===== src/rtl/dm_arb_pkg.sv =====
// Shared definitions for the data-memory port arbiter: FSM state encoding
// and the default widths / starvation threshold.
package dm_arb_pkg;

    typedef enum logic [1:0] {
        ST_IDLE  = 2'd0,
        ST_PEND  = 2'd1,
        ST_RWAIT = 2'd2,
        ST_RESP  = 2'd3
    } arb_state_e;

    localparam int DM_AW_DEF       = 8;
    localparam int DM_DW_DEF       = 32;
    localparam int DM_MAX_WAIT_DEF = 15;
    localparam int WAIT_CNT_W      = 8;

endpackage


===== src/rtl/dm_arb_wait_cnt.sv =====
// Saturating pending-cycle counter with threshold compare for the host
// starvation flag. Only part of the build when DM_ARB_STARVE_EN is defined.
`ifdef DM_ARB_STARVE_EN
module dm_arb_wait_cnt
    import dm_arb_pkg::*;
#(
    parameter int MAX_WAIT = DM_MAX_WAIT_DEF
) (
    input  logic clk,
    input  logic reset,
    input  logic clr_i,
    input  logic inc_i,
    output logic reached_o
);

    localparam int                    THRESH_I = (MAX_WAIT > 255) ? 255 : MAX_WAIT;
    localparam logic [WAIT_CNT_W-1:0] THRESH   = THRESH_I[WAIT_CNT_W-1:0];

    logic [WAIT_CNT_W-1:0] cnt_q, cnt_d;

    // Next count: clear outside PEND, otherwise count unissued cycles up to all-ones.
    always_comb begin
        cnt_d = cnt_q;
        if (clr_i) begin
            cnt_d = '0;
        end else if (inc_i && (cnt_q != '1)) begin
            cnt_d = cnt_q + 1'b1;
        end
    end

    // Count register.
    always_ff @(posedge clk or posedge reset) begin
        if (reset) cnt_q <= '0;
        else       cnt_q <= cnt_d;
    end

    assign reached_o = (cnt_q >= THRESH);

endmodule
`endif


===== src/rtl/dm_port_arbiter.sv =====
// Data-memory port arbiter: CPU strobes always own the RAM ports; a host
// request is latched and slotted into the first cycle its port is free.
// Optional feature macro: DM_ARB_STARVE_EN (host_starve flag + wait counter).
module dm_port_arbiter
    import dm_arb_pkg::*;
#(
    parameter int AW       = DM_AW_DEF,
    parameter int DW       = DM_DW_DEF,
    parameter int MAX_WAIT = DM_MAX_WAIT_DEF
) (
    input  logic          clk,
    input  logic          reset,
    input  logic          cpu_rden,
    input  logic [AW-1:0] cpu_rdaddr,
    output logic [DW-1:0] cpu_rdata,
    input  logic          cpu_wren,
    input  logic [AW-1:0] cpu_wraddr,
    input  logic [DW-1:0] cpu_wdata,
    input  logic          host_req,
    input  logic          host_we,
    input  logic [AW-1:0] host_addr,
    input  logic [DW-1:0] host_wdata,
    output logic          host_ack,
    output logic          host_rvalid,
    output logic [DW-1:0] host_rdata,
    output logic          host_starve,
    output logic          busy,
    output logic          mem_rden,
    output logic [AW-1:0] mem_rdaddr,
    input  logic [DW-1:0] mem_q,
    output logic          mem_wren,
    output logic [AW-1:0] mem_wraddr,
    output logic [DW-1:0] mem_wdata
);

    if (MAX_WAIT < 1) begin : g_bad_max_wait
        $error("dm_port_arbiter: MAX_WAIT must be at least 1");
    end

    arb_state_e    state_q, state_d;
    logic          req_we_q, req_we_d;
    logic [AW-1:0] req_addr_q, req_addr_d;
    logic [DW-1:0] req_wdata_q, req_wdata_d;
    logic [DW-1:0] rdata_q, rdata_d;
    logic          wr_issue, rd_issue, rd_conflict;

    // FSM next state, request latch, read capture and issue decisions.
    always_comb begin
        state_d     = state_q;
        req_we_d    = req_we_q;
        req_addr_d  = req_addr_q;
        req_wdata_d = req_wdata_q;
        rdata_d     = rdata_q;
        wr_issue    = 1'b0;
        rd_issue    = 1'b0;
        // A CPU write to the address we want to read must land first.
        rd_conflict = cpu_wren && (cpu_wraddr == req_addr_q);
        case (state_q)
            ST_IDLE: begin
                if (host_req) begin
                    req_we_d    = host_we;
                    req_addr_d  = host_addr;
                    req_wdata_d = host_wdata;
                    state_d     = ST_PEND;
                end
            end
            ST_PEND: begin
                if (req_we_q) begin
                    if (!cpu_wren) begin
                        wr_issue = 1'b1;
                        state_d  = ST_IDLE;
                    end
                end else if (!cpu_rden && !rd_conflict) begin
                    rd_issue = 1'b1;
                    state_d  = ST_RWAIT;
                end
            end
            ST_RWAIT: begin
                rdata_d = mem_q;
                state_d = ST_RESP;
            end
            ST_RESP: begin
                state_d = ST_IDLE;
            end
            default: begin
                state_d = ST_IDLE;
            end
        endcase
    end

    // State, latched request and host read data registers.
    always_ff @(posedge clk or posedge reset) begin
        if (reset) begin
            state_q     <= ST_IDLE;
            req_we_q    <= 1'b0;
            req_addr_q  <= '0;
            req_wdata_q <= '0;
            rdata_q     <= '0;
        end else begin
            state_q     <= state_d;
            req_we_q    <= req_we_d;
            req_addr_q  <= req_addr_d;
            req_wdata_q <= req_wdata_d;
            rdata_q     <= rdata_d;
        end
    end

    // RAM port muxing: CPU first, then an issuing host access, else quiet.
    always_comb begin
        mem_rden   = 1'b0;
        mem_rdaddr = '0;
        mem_wren   = 1'b0;
        mem_wraddr = '0;
        mem_wdata  = '0;
        if (cpu_rden) begin
            mem_rden   = 1'b1;
            mem_rdaddr = cpu_rdaddr;
        end else if (rd_issue) begin
            mem_rden   = 1'b1;
            mem_rdaddr = req_addr_q;
        end
        if (cpu_wren) begin
            mem_wren   = 1'b1;
            mem_wraddr = cpu_wraddr;
            mem_wdata  = cpu_wdata;
        end else if (wr_issue) begin
            mem_wren   = 1'b1;
            mem_wraddr = req_addr_q;
            mem_wdata  = req_wdata_q;
        end
    end

    assign cpu_rdata   = mem_q;
    assign host_ack    = wr_issue | rd_issue;
    assign host_rvalid = (state_q == ST_RESP);
    assign host_rdata  = rdata_q;
    assign busy        = (state_q != ST_IDLE);

`ifdef DM_ARB_STARVE_EN
    logic wait_reached;

    dm_arb_wait_cnt #(
        .MAX_WAIT (MAX_WAIT)
    ) u_wait_cnt (
        .clk       (clk),
        .reset     (reset),
        .clr_i     (state_q != ST_PEND),
        .inc_i     ((state_q == ST_PEND) && !host_ack),
        .reached_o (wait_reached)
    );

    assign host_starve = (state_q == ST_PEND) && wait_reached;
`else
    assign host_starve = 1'b0;
`endif

endmodule

===== config.mk =====
export PLATFORM = ihp-sg13g2
export DESIGN_NAME = dm_port_arbiter
export DESIGN_NICKNAME = d
export VERILOG_FILES = /design/src/rtl/dm_arb_pkg.sv /design/src/rtl/dm_arb_wait_cnt.sv /design/src/rtl/dm_port_arbiter.sv
export SDC_FILE = /design/constraint.sdc
export NUM_CORES = 1
export LEC_CHECK = 0
export BUFFER_PORTS_ARGS = -buffer_cell sg13g2_buf_2
export CAP_MARGIN = 10
export CORE_UTILIZATION = 46
export DETAILED_ROUTE_END_ITERATION = 12
export GPL_ROUTABILITY_DRIVEN = 0
export PLACE_DENSITY = 0.94
export SLEW_MARGIN = 20
export SYNTH_ARGS = -nofsm -noshare
export SYNTH_HDL_FRONTEND = slang
export SYNTH_SLANG_ARGS = --single-unit

===== constraint.sdc =====
create_clock -name clk -period 2 [get_ports clk]
set_input_delay 0.3 -clock clk [delete_from_list [all_inputs] [get_ports clk]]
set_output_delay 0.3 -clock clk [all_outputs]
set_load 0.01 [all_outputs]

==> results of run 1 <==
[power groups by stage]
| stage | sequential (mW) | combinational, mW | clock [mW] |
|---|---|---|---|
| after floorplan | 3.37 | 1.14 | 0 |
| after global placement | 3.37 | 1.81 | 0 |
| after detailed placement | 3.39 | 1.90 | 0 |
| after CTS | 3.38 | 1.89 | 1.03 |
| after global routing | 3.45 | 2.04 | 1.09 |
| final | 3.37 | 1.88 | 1.01 |
[flip-flops by register name, summed over array words and instances, names as in the netlist]
| name | cells |
|---|---|
| req_addr_q | 8 |
| host_rdata | 32 |
| req_we_q | 1 |
| state_q | 2 |
| req_wdata_q | 32 |
[metrics by stage]
| step | area [um2] | setup WS (ns) | hold slack, ns | total power [mW] | util, % |
|---|---|---|---|---|---|
| 4_1_cts | 9391 | 0.08163 | 0.1478 | 6.305 | 63.43 |
| 6_report | 9393 | 0.1380 | 0.1623 | 6.266 | 63.44 |
| 2_1_floorplan | 6936 | 0.1877 | 0.2991 | 4.517 | - |
| 3_5_place_dp | 8972 | 0.4154 | 0.3100 | 5.283 | 60.60 |
| 5_1_grt | 9393 | 0.005476 | 0.1303 | 6.577 | 63.44 |
| 3_3_place_gp | 8972 | 0.5061 | 0.3086 | 5.185 | 60.60 |
[how the worst max path moves through the flow]
| stage | startpoint | to | slack, ns | depth (start not counted) |
|---|---|---|---|---|
| floorplan | reset | host_rdata[0] | 0.19 | 1 |
| global placement | cpu_wraddr[5] | host_ack | 0.51 | 7 |
| detailed placement | cpu_wraddr[5] | mem_rdaddr[3] | 0.42 | 7 |
| CTS | state_q[0] | mem_wdata[22] | 0.08 | 7 |
| global route | state_q[0] | mem_wdata[22] | 0.005 | 7 |
| finish | state_q[0] | mem_wdata[22] | 0.14 | 7 |
[cell families after synthesis]
group           count (synthesis)
simple gates                   71
buf+inv                       100
mux                            74
other cells                     1
compound gates                 53
flops                          75
xor+xnor                        8
[layout make-up]
type                            count  share of cell area (%)
Clock buffer                       17                   4.172
Clock inverter                      5                  0.2897
Inverter                           45                   2.608
Multi-Input combinational cell    206                   26.79
Sequential cell                    75                   39.12
Tie cell                            1                 0.07726
Timing Repair Buffer              286                   26.95
[what timing repair did]
action / CTS / global route
endpoints found under the setup margin: 0 / 2
hold buffers: 0 / 0
gates resized for setup: 0 / 1
[critical path, stage by stage, from the launching register on]
cell and delay [ns]:
dfrbpq_1 0.22, nor2b_2 0.15, nand2_1 0.08, or2_1 0.19, buf_2 0.15, buf_1 0.15, o21ai_1 0.15, buf_2 0.13
[metal layers]
layer / up-vias / track usage (%) / part of all wire [%]
Metal1: 1773 / - / -
Metal2: 1609 / 25.46 / 54
Metal3: 73 / 15.02 / 44
Metal4: 0 / 0 / 1.9
Metal5: - / 0 / 0
[layout by cell type (no fill, tap or decap)]
| cell type | synthesis | routed |
|---|---|---|
| inv_1 | 45 | 50 |
| xnor2_1 | 1 | 1 |
| and4_2 | 1 | 1 |
| nor2_1 | 1 | 1 |
| nand3_1 | 8 | 8 |
| nor3_1 | 1 | 1 |
| nand2b_1 | 1 | 1 |
| buf_4 | 9 | 2 |
| o21ai_1 | 52 | 52 |
| buf_2 | 7 | 247 |
| and2_1 | 1 | 1 |
| mux2_1 | 74 | 74 |
| dfrbpq_1 | 75 | 75 |
| buf_1 | 38 | 38 |
| or2_1 | 3 | 3 |
| buf_8 | 1 | 16 |
| nor4_2 | 1 | 1 |
| a21o_1 | 1 | 1 |
| nor2b_2 | 1 | 1 |
| xor2_1 | 7 | 7 |
| tielo | 1 | 1 |
| nor2b_1 | 2 | 2 |
| nand2_1 | 51 | 51 |
==> results.yml, run 1 <==
worst_hold_path:
  min_to: "req_wdata_q[17]"
  hold_class: "in2reg"
  hold_path_depth: 2
  holdCritStartpoint: "host_wdata[17]"
die:
  rows: 32
  die_h_um: 157.8
  core-area_um2: 14810
  start_util_pct: 46.85
  die_w_um: 157.8
  tapCellCount: 0
  pin_count: 244
  dieArea_um2: 24900
clocking:
  cts_buffers: 17
  clk_latency_ns: 0.33
  cts_sinks: 75
  cts_setup_buffers: 0
  cts_tree: "built"
  path_clk_slew_ns: 0.03
  cts_root_buf: "buf_4"
  h-tree-depth: 4
  cts_max_path_buffers: 2
placed_design:
  place_inst: 613
  port_buffers: 242
  post-dp-hpwl_mm: 15.93
power_and_ir_drop:
  swShare_pct: 24.27
  p_int_mw: 4.745
  p_per_area_nw_per_um2: 667.0
  pwr-share-clk_pct: 16.1
  max-vdd-ir-drop_uv: 6252
  p_seq_share_pct: 53.9
  p_comb_share_pct: 30.1
  p_switching_mw: 1.520
  p_leak_nw: 412.8
routing:
  wl_mm: 18.63
  wire_per_inst_um: 29.34
  vias_per_cell: 5.441
  wl_metal3_mm: 8.162
  vias: 3455
  route.detailed.drc: 0
  first_pass_iters: 4
  metal4WireLength_um: 356
  drt-metal2-wl_mm: 10.11
  drtIter0Drc: 201
  final_antenna_net_count: 0
final_layout:
  n_fill_cell: 733
  nNetsFinal: 758
  final_cells: 635
  antenna_cells: 0
  area_delta_synth_final_pct: 35.42
  regArea_um2: 3674
  multiInputGateArea_um2: 2517
  drive_above_1_share_pct: 42.20
global_route:
  grt_pass1_wl_mm: 27.04
  first_global_vias: 3681
  grt_max_degree: 17
  grt_usage_pct: 9.829
  overflow: 0
  antenna_found_initial: 0
yosys:
  synth_top_area_share_pct: 52.97
  ys_types: 23
  synth_ff_type: "dfrbpq_1"
  ys_ff_latch: 75
  yosysSeqAreaShare_pct: 52.97
  syn-num-nets: 508
  synth_comb_area_leader: "multiplexers"
  synthMuxAreaShare_pct: 19.36
  synth_compound_area_share_pct: 6.984
  synth_most_common_cell: "dfrbpq_1"
  synth_xor_area_share_pct: 1.674
  synth_top_area_cell: "dfrbpq_1"
  synth_common_cells: "dfrbpq_1, mux2_1, o21ai_1, nand2_1, inv_1"
  syn_area_per_cell_um2: 18.16
  synthTopCellsByArea: "dfrbpq_1, mux2_1, o21ai_1, nand2_1, buf_1"
  ys_warn_count: 1
  synthSimpleGateAreaFrac_pct: 8.266
  synth_area_um2: 6936
  synthCells: 382
setup_path:
  reg2reg_from: "state_q[1]"
  worst_setup_path_end_kind: "output port"
  start_kind: "flop"
  r2r_cells: 4
  arrival_ns: 1.56
  crit_required_ns: 1.70
  path_max_fanout: 8
  r2r_slack_ns: 0.78
  crit-reg2reg-capture: "host_rdata[0]"
  path_class: "reg2out"
sta:
  rsz0062_at_grt: "false"
  worstMarginPinSlew_ns: 0.2493
  hold_viol_final: 0
  setup_tns_ns: 0
  max-slew-margin-rel_pct: 90.06
  fmax_mhz: 537.1
  drv_fanout: 1
  finalSetupViolations: 0
  period_needed_ns: 1.862
  period_share_pct: 93.10
  skew_ns: 0.002645
  drv_slew: 0
run_status:
  violations: "max-fanout violations"
  outcome: "complete, but fails checks"
job:
  maxCapViolCount: 0
Note: power is estimated with default switching activity, not from simulation.
==> run 2, diff against run 1 <==
--- a/config.mk
+++ b/config.mk
@@ -5,6 +5,7 @@
 export SDC_FILE = /design/constraint.sdc
 export NUM_CORES = 1
 export LEC_CHECK = 0
+export ABC_AREA = 1
 export BUFFER_PORTS_ARGS = -buffer_cell sg13g2_buf_2
 export CAP_MARGIN = 10
 export CORE_UTILIZATION = 46
==> results.yml, run 2 <==
run_status:
  outcome: "complete, but fails checks"
  violations: "max-fanout violations"
power_and_ir_drop:
  p_per_area_nw_per_um2: 652.6
  p_leak_nw: 406.3
  max-vdd-ir-drop_uv: 8259
setup_path:
  crit-reg2reg-capture: "req_wdata_q[27]"
  arrival_ns: 1.50
  max_stage_delay_ns: 0.22
  worst_setup_path_end_kind: "output port"
  endpoint: "mem_wdata[10]"
  crit_path_cell_trace: "inv_2 -> nor2_2 -> nand2_1 -> inv_1 -> nand2_2 -> buf_1 -> buf_1 -> o21ai_1 -> buf_2"
  r2r_cells: 7
  start_kind: "flop"
  path_common_cell: "buf_1"
  r2r_slack_ns: 0.73
  path_max_fanout: 8
  path_class: "reg2out"
  startpoint: "state_q[0]"
  crit_required_ns: 1.70
  reg2reg_from: "state_q[0]"
  cp_slowest_cell: "dfrbpq_1"
final_layout:
  final_common_cell: "buf_2"
  nNetsFinal: 811
  n_fill_cell: 763
  layout_common_cells: "buf_2, dfrbpq_1, nand2_1"
  utilization_pct: 63.43
  final_cells: 688
  final_area_um2: 9355
  area_delta_synth_final_pct: 35.72
  antenna_cells: 0
  drive_above_1_share_pct: 40.41
clocking:
  cts_root_buf: "buf_4"
  cts_sinks: 75
  clk_latency_ns: 0.33
  path_clk_slew_ns: 0.03
  post_cts_resized: 0
  cts_max_path_buffers: 2
  h-tree-depth: 4
  cts_tree: "built"
  cts_setup_buffers: 0
  hold_buffers: 0
  cts_buffers: 17
die:
  die_h_um: 157.4
  pin_count: 244
  core-area_um2: 14750
  tapCellCount: 0
  rows: 32
  die_w_um: 157.4
  dieArea_um2: 24780
  start_util_pct: 46.74
sta:
  drv_fanout: 1
  period_share_pct: 90.09
  period_needed_ns: 1.802
  max-slew-margin-rel_pct: 90.42
  drv_slew: 0
  fmax_mhz: 555.0
  setup_tns_ns: 0
  rsz0062_at_grt: "false"
  skew_ns: 0.002825
  hold_viol_final: 0
  worstMarginPinSlew_ns: 0.2403
  finalSetupViolations: 0
yosys:
  ys_warn_count: 1
  synth_area_um2: 6893
  synth_common_cells: "dfrbpq_1, nand2_1, nor2_1, o21ai_1, inv_1"
  yosysSeqAreaShare_pct: 53.30
  synth_xor_area_share_pct: 0.8423
  synth_compound_area_share_pct: 12.21
  synthTopCellsByArea: "dfrbpq_1, mux2_1, nand2_1, o21ai_1, a21oi_1"
  synth_ff_type: "dfrbpq_1"
  synthMuxAreaShare_pct: 8.423
  synthSimpleGateAreaFrac_pct: 13.56
  syn_area_per_cell_um2: 15.88
  synth_most_common_cell: "dfrbpq_1"
  syn-num-nets: 560
  synthCells: 434
  ys_ff_latch: 75
  synth_top_area_share_pct: 53.30
  synth_top_area_cell: "dfrbpq_1"
  synth_comb_area_leader: "simple AND/OR/NAND/NOR gates"
  ys_types: 24
placed_design:
  place_area_um2: 8936
  place_inst: 666
  port_buffers: 242
  post-dp-hpwl_mm: 15.58
job:
  maxCapViolCount: 0
routing:
  final_antenna_net_count: 0
  wire_per_inst_um: 26.95
  vias: 3741
  drtIter0Drc: 203
  vias_per_cell: 5.438
  wl_mm: 18.54
  route.detailed.drc: 0
  first_pass_iters: 4
global_route:
  overflow: 0
  grt_usage_pct: 9.715
  grt_pass1_wl_mm: 26.73
  grt_use_metal2_pct: 25.92
  first_global_vias: 3767
  grt_max_degree: 17
  antenna_found_initial: 0
  grt-busiest-layer: "Metal2"
  use_metal3_pct: 14.07
  grtUsagemetal4_pct: 0.2400
worst_hold_path:
  hold_class: "in2reg"
run 2: cell count changes after synthesis, sizes merged, moves of 6 or more:
cell | before | now
nor2 | 1 | 50
a21oi | 0 | 43
mux2 | 74 | 32
nand2 | 51 | 67
inv | 45 | 53
xor2 | 7 | 1
run 2: critical path: cells and delay by family (launching register included):
family | cells | cell delay [ns]
flops | 1 | 0.22
simple gates | 3 | 0.25
compound gates | 1 | 0.13
buf+inv | 5 | 0.57
run 2: worst min path at each step:
stage / startpoint / to / slack, ns / cells past startpoint
after detailed placement: req_wdata_q[23] / req_wdata_q[23] / 0.29 / 2
after floorplan: req_wdata_q[0] / req_wdata_q[0] / 0.27 / 2
after CTS: host_wdata[15] / req_wdata_q[15] / 0.14 / 3
after global routing: host_wdata[15] / req_wdata_q[15] / 0.12 / 3
after global placement: req_wdata_q[26] / req_wdata_q[26] / 0.28 / 2
final: host_wdata[21] / req_wdata_q[21] / 0.15 / 3
run 2: logic make-up (layout without fill, tap and decap cells):
logic type             after synthesis  after routing
buffers and inverters              108            362
AND/OR/NAND/NOR                    122            122
other                                1              1
multiplexers                        32             32
AO/OA/AOI/OAI                       92             92
XOR/XNOR                             4              4
flip-flops                          75             75
run 2: area by class of cell:
type                    instances  area (um2)  share of cell area (%)
clock buffers                  17       391.9                   4.189
repair buffers                287        2526                   27.00
tie cells                       1       7.258                 0.07758
flip-flops and latches         75        3674                   39.27
clock inverters                 5       27.22                  0.2909
inverters                      53       313.9                   3.355
multi-input cells             250        2415                   25.81
run 2: power by group:
part	internal [mW]	switching, mW
registers	3.01	0.198
clock network	0.609	0.399
logic	0.869	1.02
run 2: per-layer routing:
metal   vias to the layer above  wire length (um)
Metal1                     1909                 -
Metal2                     1727             10460
Metal3                      103              7514
Metal4                        2               553
Metal5                        -                15
run 2: metrics by stage:
step	worst slack (ns)	total power, mW	hold slack, ns
after detailed placement	0.4563	5.110	0.2901
after CTS	0.1856	6.147	0.1377
after floorplan	0.1877	4.280	0.2712
final	0.1982	6.105	0.1509
after global routing	0.04839	6.433	0.1229
after global placement	0.5484	5.003	0.2839
==> run 3, diff against run 2 <==
==> constraint.sdc (replaced) <==
create_clock -name clk -period 2 [get_ports clk]
set_input_delay 0.1 -clock clk [delete_from_list [all_inputs] [get_ports clk]]
set_output_delay 0.1 -clock clk [all_outputs]
set_load 0.01 [all_outputs]
==> results.yml, run 3 (synthesis results as in run 2) <==
final_layout:
  n_fill_cell: 633
  regArea_um2: 3674
  final_cells: 760
  area_delta_synth_final_pct: 52.96
  layout_common_cells: "buf_2, dfrbpq_1, dlygate4sd3_1"
  nNetsFinal: 883
  drive_above_1_share_pct: 36.45
  final_common_cell: "buf_2"
  antenna_cells: 0
  multiInputGateArea_um2: 2415
global_route:
  grt_max_degree: 17
  grt_usage_pct: 11.50
  antenna_found_initial: 0
  first_global_vias: 4136
  grt_pass1_wl_mm: 31.39
  overflow: 0
placed_design:
  port_buffers: 242
  post-dp-hpwl_mm: 15.93
  place_inst: 665
setup_path:
  endpoint: "mem_wdata[8]"
  r2r_slack_ns: 0.84
  startpoint: "state_q[0]"
  arrival_ns: 1.54
  crit_required_ns: 1.90
  reg2reg_from: "state_q[0]"
  start_kind: "flop"
  crit-reg2reg-capture: "req_wdata_q[29]"
  r2r_cells: 5
  path_max_fanout: 8
  path_class: "reg2out"
  worst_setup_path_end_kind: "output port"
routing:
  vias_per_cell: 5.616
  final_antenna_net_count: 0
  route.detailed.drc: 0
  first_pass_iters: 4
  wire_per_inst_um: 28.47
  wl_metal3_mm: 8.112
  vias: 4268
  metal4WireLength_mm: 1.452
  drt-metal2-wl_mm: 12.07
  wl_mm: 21.64
  drtIter0Drc: 286
  top_layer_used: "Metal4"
die:
  start_util_pct: 46.74
  tapCellCount: 0
  rows: 32
  die_w_um: 157.4
  dieArea_um2: 24780
  pin_count: 244
  core-area_um2: 14750
  die_h_um: 157.4
clocking:
  cts_root_buf: "buf_4"
  h-tree-depth: 4
  cts_buffers: 17
  clk_latency_ns: 0.32
  path_clk_slew_ns: 0.03
  cts_max_path_buffers: 2
  cts_setup_buffers: 0
  post_cts_resized: 0
  hold_buffers: 73
  cts_sinks: 75
  cts_tree: "built"
sta:
  period_needed_ns: 1.642
  drv_slew: 0
  fmax_mhz: 609.1
  period_share_pct: 82.09
  hold_viol_final: 0
  whs_ns: 0.09947
  worstMarginPinSlew_ns: 0.2569
  finalSetupViolations: 0
  skew_ns: 0.004442
  max-slew-margin-rel_pct: 89.75
  drv_fanout: 1
  rsz0062_at_grt: "false"
  setup_tns_ns: 0
power_and_ir_drop:
  p_per_area_nw_per_um2: 591.3
  p_leak_nw: 368.6
  max-vdd-ir-drop_uv: 11030
run_status:
  outcome: "complete, but fails checks"
  violations: "max-fanout violations"
worst_hold_path:
  hold_class: "in2reg"
  hold_path_depth: 5
job:
  maxCapViolCount: 0
==> run 3: final cells by class <==
cell class	instances	area share [%]
Timing Repair Buffer	359	35.23
Clock inverter	5	0.2581
Sequential cell	75	34.85
Inverter	53	2.977
Clock buffer	17	3.717
Tie cell	1	0.06883
Multi-Input combinational cell	250	22.90
==> run 3: per-stage QoR <==
| step | setup WS (ns) | power (mW) | cell area [um2] | utilization, % |
|---|---|---|---|---|
| after detailed placement | 0.7276 | 5.107 | 8932 | 60.57 |
| after floorplan | 0.3877 | 4.280 | 6893 | - |
| after CTS | 0.3796 | 6.214 | 10540 | 71.49 |
| after global routing | 0.1681 | 6.536 | 10540 | 71.49 |
| final | 0.3583 | 6.234 | 10540 | 71.49 |
| after global placement | 0.8141 | 4.995 | 8932 | 60.57 |
==> run 3: worst max-delay path, stage by stage, from the launching register on <==
cell	delay, ns
dfrbpq_1	0.22
inv_2	0.07
nor2_2	0.06
nand2_1	0.08
inv_1	0.07
nand2_2	0.11
buf_1	0.16
buf_1	0.17
o21ai_1	0.14
buf_2	0.13
==> run 3: per-layer routing <==
| layer | track usage (%) | vias up |
|---|---|---|
| Metal1 | - | 2054 |
| Metal4 | 0.7753 | 0 |
| Metal2 | 32.38 | 2013 |
| Metal5 | 0 | - |
| Metal3 | 14.96 | 201 |
==> run 3: how the worst min path moves through the flow <==
stage                   startpoint         endpoint
finish                    host_req       state_q[1]
floorplan             host_addr[0]    req_addr_q[0]
global route              host_req       state_q[1]
detailed placement  host_wdata[17]  req_wdata_q[17]
global placement      host_addr[6]    req_addr_q[6]
CTS                       host_req       state_q[1]
==> run 3: power breakdown <==
group | switching [mW] | internal [mW]
Combinational | 1.08 | 0.942
Sequential | 0.210 | 3.01
Clock | 0.390 | 0.608
Total | 1.68 | 4.56
